## src/rtl/encoder_4to2_serial_if.sv

```systemverilog
// Request/beat bus for encoder_4to2_serial: request vector in, one binary index out per beat.
// err_zero exists only when ENC_ZERO_FLAG_EN is defined.
interface encoder_4to2_serial_if #(
  parameter int unsigned N_IN = 4
);
  localparam int unsigned W_CODE = $clog2(N_IN);

  logic              in_valid;
  logic              in_ready;
  logic [N_IN-1:0]   in_bits;
  logic              out_valid;
  logic              out_ready;
  logic [W_CODE-1:0] out_code;
  logic              out_last;
`ifdef ENC_ZERO_FLAG_EN
  logic              err_zero;
`endif

  modport master (
    output in_valid, in_bits, out_ready,
    input  in_ready, out_valid, out_code, out_last
`ifdef ENC_ZERO_FLAG_EN
    , input err_zero
`endif
  );

  modport slave (
    input  in_valid, in_bits, out_ready,
    output in_ready, out_valid, out_code, out_last
`ifdef ENC_ZERO_FLAG_EN
    , output err_zero
`endif
  );
endinterface

```

## src/rtl/encoder_4to2_serial.sv

```systemverilog
// Serial priority encoder: emits the index of every set bit of an accepted vector, lowest first.
// Optional ENC_ZERO_FLAG_EN adds a one-cycle err_zero pulse when an all-zero vector is accepted.
module encoder_4to2_serial #(
  parameter int unsigned N_IN = 4
) (
  input  logic                  clk,
  input  logic                  rst_n,
  encoder_4to2_serial_if.slave  bus
);
  localparam int unsigned W_CODE = $clog2(N_IN);

  typedef enum logic {IDLE = 1'b0, EMIT = 1'b1} state_e;

  state_e            state_q, state_d;
  logic [N_IN-1:0]   pending_q, pending_d;
  logic              in_ready_q, in_ready_d;
  logic              out_valid_q, out_valid_d;
  logic [W_CODE-1:0] out_code_q, out_code_d;
  logic              out_last_q, out_last_d;
  logic              err_zero_d;

  function automatic logic [W_CODE-1:0] lowest_idx(input logic [N_IN-1:0] v);
    logic [W_CODE-1:0] idx;
    idx = '0;
    for (int i = int'(N_IN) - 1; i >= 0; i--) begin
      if (v[i]) idx = W_CODE'(i);
    end
    return idx;
  endfunction

  // Next state plus the output registers, which are computed from the next pending vector
  always_comb begin
    state_d    = state_q;
    pending_d  = pending_q;
    err_zero_d = 1'b0;

    unique case (state_q)
      IDLE: begin
        if (bus.in_valid) begin
          if (bus.in_bits != '0) begin
            pending_d = bus.in_bits;
            state_d   = EMIT;
          end else begin
            err_zero_d = 1'b1;
          end
        end
      end
      EMIT: begin
        if (bus.out_ready) begin
          // clearing the lowest set bit retires the beat just handed off
          pending_d = pending_q & (pending_q - N_IN'(1));
          if (out_last_q) state_d = IDLE;
        end
      end
      default: state_d = IDLE;
    endcase

    in_ready_d  = (state_d == IDLE);
    out_valid_d = (state_d == EMIT);
    out_code_d  = lowest_idx(pending_d);
    out_last_d  = (pending_d != '0) && ((pending_d & (pending_d - N_IN'(1))) == '0);
  end

  always_ff @(posedge clk or negedge rst_n) begin
    if (!rst_n) begin
      state_q     <= IDLE;
      pending_q   <= '0;
      in_ready_q  <= 1'b1;
      out_valid_q <= 1'b0;
      out_code_q  <= '0;
      out_last_q  <= 1'b0;
    end else begin
      state_q     <= state_d;
      pending_q   <= pending_d;
      in_ready_q  <= in_ready_d;
      out_valid_q <= out_valid_d;
      out_code_q  <= out_code_d;
      out_last_q  <= out_last_d;
    end
  end

`ifdef ENC_ZERO_FLAG_EN
  logic err_zero_q;

  always_ff @(posedge clk or negedge rst_n) begin
    if (!rst_n) err_zero_q <= 1'b0;
    else        err_zero_q <= err_zero_d;
  end

  assign bus.err_zero = err_zero_q;
`else
  logic unused_err_zero;
  assign unused_err_zero = err_zero_d;
`endif

  assign bus.in_ready  = in_ready_q;
  assign bus.out_valid = out_valid_q;
  assign bus.out_code  = out_code_q;
  assign bus.out_last  = out_last_q;
endmodule

```

## src/flat_wrapper.sv

```systemverilog
// flat-port wrapper written by rule: the top's interface ports become plain ports
module encoder_4to2_serial_flat 
#(
  parameter int unsigned N_IN = 4
)
  (clk, rst_n, bus_in_valid, bus_in_bits, bus_out_ready, bus_in_ready, bus_out_valid, bus_out_code, bus_out_last);
  encoder_4to2_serial_if #(.N_IN(N_IN)) bus_i ();
  input  logic clk;
  input  logic rst_n;
  input wire logic [$bits(bus_i.in_valid)-1:0] bus_in_valid;
  input wire logic [$bits(bus_i.in_bits)-1:0] bus_in_bits;
  input wire logic [$bits(bus_i.out_ready)-1:0] bus_out_ready;
  output wire logic [$bits(bus_i.in_ready)-1:0] bus_in_ready;
  output wire logic [$bits(bus_i.out_valid)-1:0] bus_out_valid;
  output wire logic [$bits(bus_i.out_code)-1:0] bus_out_code;
  output wire logic [$bits(bus_i.out_last)-1:0] bus_out_last;
  assign bus_i.in_valid = bus_in_valid;
  assign bus_i.in_bits = bus_in_bits;
  assign bus_i.out_ready = bus_out_ready;
  assign bus_in_ready = bus_i.in_ready;
  assign bus_out_valid = bus_i.out_valid;
  assign bus_out_code = bus_i.out_code;
  assign bus_out_last = bus_i.out_last;
  encoder_4to2_serial #(.N_IN(N_IN)) u_core (.clk(clk), .rst_n(rst_n), .bus(bus_i));
endmodule
```

## config.mk

```make
export PLATFORM = asap7
export DESIGN_NAME = encoder_4to2_serial_flat
export DESIGN_NICKNAME = d
export VERILOG_FILES = /design/src/rtl/encoder_4to2_serial_if.sv /design/src/rtl/encoder_4to2_serial.sv /design/src/flat_wrapper.sv
export SDC_FILE = /design/constraint.sdc
export NUM_CORES = 1
export LEC_CHECK = 0
export ABC_AREA = 1
export CORE_MARGIN = 1
export CORE_UTILIZATION = 50
export CORNER = WC
export CTS_BUF_LIST = BUFx16f_ASAP7_75t_R
export CTS_CLUSTER_SIZE = 40
export DETAILED_ROUTE_END_ITERATION = 16
export DONT_BUFFER_PORTS = 1
export GPL_TIMING_DRIVEN = 0
export PLACE_DENSITY = 0.77
export SETUP_SLACK_MARGIN = 50.0
export SLEW_MARGIN = 0
export SYNTH_ARGS = -nofsm -noshare
export SYNTH_HDL_FRONTEND = slang
export SYNTH_SLANG_ARGS = --single-unit
```

## constraint.sdc

```tcl
# times in ps, capacitances in fF
create_clock -name clk -period 715 [get_ports clk]
set_clock_uncertainty 20 [all_clocks]
set_input_delay 214.5 -clock clk [delete_from_list [all_inputs] [get_ports clk]]
set_output_delay 214.5 -clock clk [all_outputs]
set_load 0.5 [all_outputs]
```

==> impl_metrics.env, run 1 <==
export IMPL_async_flop_share=1.00
export IMPL_synth_comb_area_leader="simple AND/OR/NAND/NOR gates"
export IMPL_cts_root_buf="BUFx16f"
export IMPL_die_height_um=6.03
export IMPL_grt_use_m3=0.105
export IMPL_wirelength_um=115
export IMPL_grtUsageTotal=0.0502
export IMPL_yosys_register_bits=9
export IMPL_grt_pass1_wl_um=213
export IMPL_vias=477
export IMPL_yosys_most_used_dff="DFFASRHQNx1"
export IMPL_instances_no_fill=100
export IMPL_wl_m2_um=33
export IMPL_critPathBufInv=1
export IMPL_start_kind="register"
export IMPL_grt_busiest_layer="M3"
export IMPL_antenna_cells=0
export IMPL_cp_slowest_cell="DFFASRHQNx1"
export IMPL_synthSimpleGateAreaFrac=0.254
export IMPL_fin_hold_ws_ps=102
export IMPL_path_clk_slew_ps=11
export IMPL_critical_path_top_delay_family="flip-flops"
export IMPL_antenna_left=0
export IMPL_setup_viol=0
export IMPL_path_class="reg2out"
export IMPL_p_per_area_nw_per_um2=7690
export IMPL_grt_max_degree=10
export IMPL_core_area_um2=15.1
export IMPL_total_power_mw=0.0790
export IMPL_insertion_delay_ps=48
export IMPL_r2r_slack_ps=333
export IMPL_clock_sinks=9
export IMPL_hold_class="in2async"
export IMPL_fin_util=0.681
export IMPL_die_w_um=6.03
export IMPL_post_cts_resized=0
export IMPL_clockBufferDepth=2
export IMPL_nNetsFinal=81
export IMPL_grt_pass1_vias=545
export IMPL_final_setup_tns_ps=0
export IMPL_timing_final_crit_share=0.623
export IMPL_m3_wirelength_um=60
export IMPL_synthAdderAreaFrac=0
export IMPL_max_stage_delay_ps=120
export IMPL_ios=13
export IMPL_place_hpwl_um=98.9
export IMPL_overflow=0
export IMPL_holdBufCountCts=0
export IMPL_synth_commonest_cells="INVx1, NAND2x1, DFFASRHQNx1"
export IMPL_synth_top_cell_area_share=0.421
export IMPL_slew_violations=0
export IMPL_place_gp_congestion=0.459
export IMPL_drt_pass1_iter_count=3
export IMPL_dieArea_um2=36.3
export IMPL_maxCapViolCount=0
export IMPL_netlist_area_um2=8.11
export IMPL_synth_top_cell_by_area="DFFASRHQNx1"
export IMPL_drive_above_1_share=0.181
export IMPL_postCtsSetupRepairBufs=0
export IMPL_crit_path_end_kind="output pin"
export IMPL_worstPathArrival_ps=211
export IMPL_synth_compound_area_frac=0.218
export IMPL_cp_max_fo=4
export IMPL_fmax_mhz=2240
export IMPL_fp_row_count=14
export IMPL_relSlewSlack=0.709
export IMPL_period_needed_ps=446
export IMPL_dp_cells=96
export IMPL_viasPerCell=4.77
export IMPL_gr_usage_m2=0.0779
export IMPL_status="completed"
export IMPL_synth_area_top_cells="DFFASRHQNx1, NAND2x1, OAI21x1"
export IMPL_ir_drop_mv=2.62
export IMPL_drc=0
export IMPL_m4_usage=0.0179
export IMPL_wire_per_inst_um=1.15
export IMPL_yosysSeqAreaShare=0.421
export IMPL_final_hold_viol_count=0
export IMPL_wl_m4_um=10
export IMPL_area_growth_pct=26.8
export IMPL_initial_utilization=0.537
export IMPL_worst_pin_slew_ps=93.1
export IMPL_rsz0062_at_grt="no"
export IMPL_netlist_instances=60
export IMPL_path_cells="INVx2"
export IMPL_numCtsBuffers=3
export IMPL_worst_ep_required_time_ps=481
export IMPL_synthXorXnorAreaFrac=0
export IMPL_synth_warnings=1
export IMPL_io_buffers=0
export IMPL_ys_types=17
export IMPL_p_leak_nw=91.2
export IMPL_syn_area_per_cell_um2=0.135
export IMPL_htree_levels=1
export IMPL_cts_tree="done"
export IMPL_drt_iter0_markers=9
stage by stage:
step | setup WS (ps) | cell area (um^2)
2_1_floorplan | 237 | 8.46
3_3_place_gp | 221 | 9.27
3_5_place_dp | 219 | 9.27
4_1_cts | 268 | 10.3
5_1_grt | 261 | 10.3
6_report | 269 | 10.3
metal layers:
| layer | vias to the layer above | share of wire |
|---|---|---|
| M2 | 248 | 0.29 |
| M5 | 0 | 0.087 |
| M1 | 197 | - |
| M3 | 20 | 0.52 |
| M7 | - | 0 |
| M4 | 12 | 0.087 |
| M6 | 0 | 0 |
area by class of cell:
cell class | count | area, um^2
Multi-Input combinational cell | 35 | 3.82
Fill cell | 90 | 4.83
Clock buffer | 3 | 0.962
Tap cell | 28 | 0.816
Tie cell | 9 | 0.394
Inverter | 14 | 0.685
Clock inverter | 1 | 0.0437
Sequential cell | 9 | 3.41
Buffer | 1 | 0.146
cells by family (layout without fill, tap and decap cells):
group / count (synthesis) / in the layout
AO/OA/AOI/OAI: 15 / 15
buffers and inverters: 15 / 19
flip-flops: 9 / 9
other: 1 / 9
AND/OR/NAND/NOR: 20 / 20
cell usage in the layout (no fill, tap or decap), drive strengths merged:
cell	count
TIEHI	9
INV	15
DFFASRHQN	9
AO21	2
NOR3	1
AND2	1
OA21	1
NOR2	3
BUF	4
OAI21	7
NAND2	15
AOI22	2
AOI21	2
OAI22	1
path summary, 6_finish.rpt:
path	startpoint	endpoint	depth (start not counted)
max in group asynchronous	rst_n	u_core.bus.in_ready	0
hold reg to reg	u_core.pending_q[1]	u_core.pending_q[1]	3
hold / removal	rst_n	u_core.bus.in_ready	0
setup reg to reg	u_core.state_q	u_core.bus.out_last	7
setup / recovery	u_core.state_q	bus_out_valid	1
min in group clk	u_core.pending_q[1]	u_core.pending_q[1]	3
power by group:
part	internal, mW	total, mW	leakage, nW	switching, mW
Clock	0.0228	0.0285	21.6	0.00568
Sequential	0.0179	0.0215	19.8	0.00359
Combinational	0.0106	0.0291	49.9	0.0184
Total	0.0513	0.0790	91.2	0.0277
flip-flops by register name, indices dropped and copies added, names as in the netlist:
name,count
u_core.pending_q,4
u_core.bus.out_last,1
u_core.bus.in_ready,1
u_core.state_q,1
u_core.bus.out_code,2
worst reg2reg max path, stage by stage, from the launching register on:
cell         delay [ps]
DFFASRHQNx1         120
NAND2x2              31
AOI21x1              34
OAI21x1              43
NAND2x2              32
NAND2x1              29
NAND2x1              22
AOI21x1              19
No activity file was read; power rests on OpenSTA's default activity.
==> inputs of run 2 (changes only) <==
ABC_AREA = 0   (was 1)
CORE_AREA = 1 1 5.1 5.3   (was default)
CORE_MARGIN = default   (was 1)
CORE_UTILIZATION = default   (was 50)
DIE_AREA = 0 0 6.1 6.3   (was default)
PLACE_DENSITY = 0.71   (was 0.77)
clock period = 390 ps   (was 715 ps; I/O delays follow)
==> run 2 against run 1 <==
  * Non-clock buffer count rose by 4
  * Final cell count fell by 3.0%
  * Die area rose by 5.8%
  * Sequential power rose by 72%
  * Utilization fell by 8.5 points
  * Combinational power rose by 70%
  * Global-route usage fell by 0.89 points
  * Register-to-register slack got worse by 310 ps
  * Largest power group is now clock
  * Synthesized cell count fell by 17%
  * Hold slack got worse by 98 ps
  * Clock power rose by 83%
  * Via count rose by 2.3%
==> impl_metrics.env, run 2 <==
export IMPL_async_flop_share=1.00
export IMPL_synth_area_top_cells="DFFASRHQNx1, AO21x1, NAND2x1"
export IMPL_relSlewSlack=0.831
export IMPL_r2r_slack_ps=19
export IMPL_core_area_um2=16.4
export IMPL_largest_reg_flops=4
export IMPL_drt_pass1_iter_count=2
export IMPL_fin_util=0.596
export IMPL_final_cell_mix="DFFASRHQNx1, TIEHIx1, AO21x1"
export IMPL_p_per_area_nw_per_um2=14200
export IMPL_maxCapViolCount=0
export IMPL_cp_max_fo=5
export IMPL_cts_root_buf="BUFx16f"
export IMPL_cp_slowest_cell="OR4x1"
export IMPL_synthAdderAreaFrac=0
export IMPL_yosys_register_bits=9
export IMPL_grt_pass1_wl_um=190
export IMPL_intPower_mw=0.101
export IMPL_netlist_instances=50
export IMPL_antenna_left=0
export IMPL_io_buffers=0
export IMPL_slew_violations=0
export IMPL_rsz0062_at_grt="yes"
export IMPL_synthMostInstantiatedCell="DFFASRHQNx1"
export IMPL_dp_slack_ps=-44.3
export IMPL_viasPerCell=5.03
export IMPL_initial_utilization=0.433
export IMPL_vias=488
export IMPL_worst_pin_slew_ps=54.0
export IMPL_synth_commonest_cells="DFFASRHQNx1, AO21x1, NAND2x1"
export IMPL_swShare=0.271
export IMPL_drt_iter0_markers=12
export IMPL_place_gp_congestion=0.459
export IMPL_power_frac_seq=0.266
export IMPL_synth_warnings=1
export IMPL_insertion_delay_ps=48
export IMPL_path_class="in2reg"
export IMPL_wirelength_um=117
export IMPL_setup_viol=0
export IMPL_wire_per_inst_um=1.21
export IMPL_dieArea_um2=38.4
export IMPL_wl_m4_um=17
export IMPL_critPathBufInv=1
export IMPL_wl_m2_um=34
export IMPL_antenna_cells=0
export IMPL_fmax_mhz=2640
export IMPL_cts_tree="done"
export IMPL_drc=0
export IMPL_overflow=0
export IMPL_yosysSeqAreaShare=0.480
export IMPL_worst_ep_required_time_ps=385
export IMPL_power_frac_comb=0.356
export IMPL_syn_area_per_cell_um2=0.142
export IMPL_yosys_most_used_dff="DFFASRHQNx1"
export IMPL_worstPathArrival_ps=373
export IMPL_drive_above_1_share=0.358
export IMPL_fp_row_count=15
export IMPL_grt_max_degree=10
export IMPL_ir_drop_mv=3.53
export IMPL_ys_types=17
export IMPL_p_sw_mw=0.0375
export IMPL_die_w_um=6.10
export IMPL_top_register="u_core.pending_q"
export IMPL_netlist_area_um2=7.10
export IMPL_area_growth_pct=37.6
export IMPL_synthSimpleGateAreaFrac=0.166
export IMPL_p_clk_frac=0.377
export IMPL_clockBufferDepth=2
export IMPL_path_cells="OR4x1 > AO21x1 > AO21x2 > INVx2 > AND4x1 > AO211x2"
export IMPL_hold_class="in2async"
export IMPL_start_kind="input port"
export IMPL_worst_slack_ps=11.5
export IMPL_path_clk_slew_ps=11
export IMPL_synthXorXnorAreaFrac=0.0246
export IMPL_htree_levels=1
export IMPL_die_height_um=6.30
export IMPL_nNetsFinal=76
export IMPL_critical_path_top_delay_family="compound AO/OA/AOI/OAI gates"
export IMPL_highest_layer="M5"
export IMPL_place_hpwl_um=87.9
export IMPL_grt_pass1_vias=466
export IMPL_p_leak_nw=94.2
export IMPL_status="completed"
export IMPL_crit_path_end_kind="register"
export IMPL_synth_compound_area_frac=0.246
export IMPL_ios=13
export IMPL_grtUsageTotal=0.0413
export IMPL_m3_wirelength_um=57
export IMPL_synth_comb_area_leader="compound AO/OA/AOI/OAI gates"
export IMPL_period_needed_ps=378
export IMPL_numCtsBuffers=3
export IMPL_clock_sinks=9
export IMPL_timing_final_crit_share=0.970
export IMPL_synth_top_cell_by_area="DFFASRHQNx1"
export IMPL_max_stage_delay_ps=74
export IMPL_total_power_mw=0.138
export IMPL_final_hold_viol_count=0
export IMPL_synth_top_cell_area_share=0.480
==> run 2: final cells by class <==
cell class                      instances  area [um^2]
Fill cell                              90         6.63
Inverter                               10        0.539
Clock buffer                            3        0.962
Sequential cell                         9         3.41
Tap cell                               30        0.875
Timing Repair Buffer                    5        0.379
Clock inverter                          1       0.0437
Tie cell                                9        0.394
Multi-Input combinational cell         30         3.16
==> run 2: power by group through the flow <==
stage               logic (mW)  registers [mW]  clock network [mW]
finish                  0.0494          0.0369              0.0522
global route            0.0518          0.0375              0.0536
CTS                     0.0476          0.0367              0.0524
detailed placement      0.0437          0.0375                   0
global placement        0.0435          0.0374                   0
floorplan               0.0401          0.0371                   0
==> run 2: path summary, 6_finish.rpt <==
path | start | endpoint | depth (start not counted)
setup reg to reg | u_core.state_q | u_core.bus.out_last | 6
min in group clk | bus_out_ready | u_core.state_q | 2
max in group asynchronous | rst_n | u_core.bus.in_ready | 0
hold / removal | rst_n | u_core.bus.in_ready | 0
hold reg to reg | u_core.bus.out_last | u_core.state_q | 3
setup / recovery | bus_in_bits[0] | u_core.bus.out_last | 6
==> run 2: what timing repair did <==
action	4_1_cts	5_1_grt
hold buffers	0	0
resized for setup	0	2
hold endpoints to repair	0	0
setup buffers	4	1
setup endpoints to repair	3	4
pin swaps	4	4
==> run 2: kinds of logic (layout without fill, tap and decap cells) <==
logic type | count (synthesis) | in the layout
xor gates and xnor gates | 1 | 1
and+or+nand+nor | 13 | 13
DFF | 9 | 9
AOI/OAI and AO/OA | 16 | 16
other | 1 | 9
buffers and inverters | 10 | 19
==> run 2: metrics by stage <==
stage	instances	instance area [um^2]	setup TNS (ps)	hold slack, ps
after floorplan	58	7.45	-31.2	54.2
after global placement	88	8.33	-54.6	54.9
after detailed placement	88	8.33	-56.9	55.3
after CTS	96	9.62	0	4.03
after global routing	97	9.77	0	3.35
final	97	9.77	0	4.27
==> run 2: worst reg2reg max path: stages (launching register included) <==
cell and delay [ps]:
DFFASRHQNx1 88, AND2x4 41, AO21x1 29, AO22x2 39, BUFx2 35, AND4x1 49
AO211x2 38
==> run 2: layer usage <==
layer  up-vias  track usage
M7           -            0
M6           0            0
M5           0       0.0239
M4          11       0.0298
M3          36       0.0814
M2         254       0.0688
M1         187            -
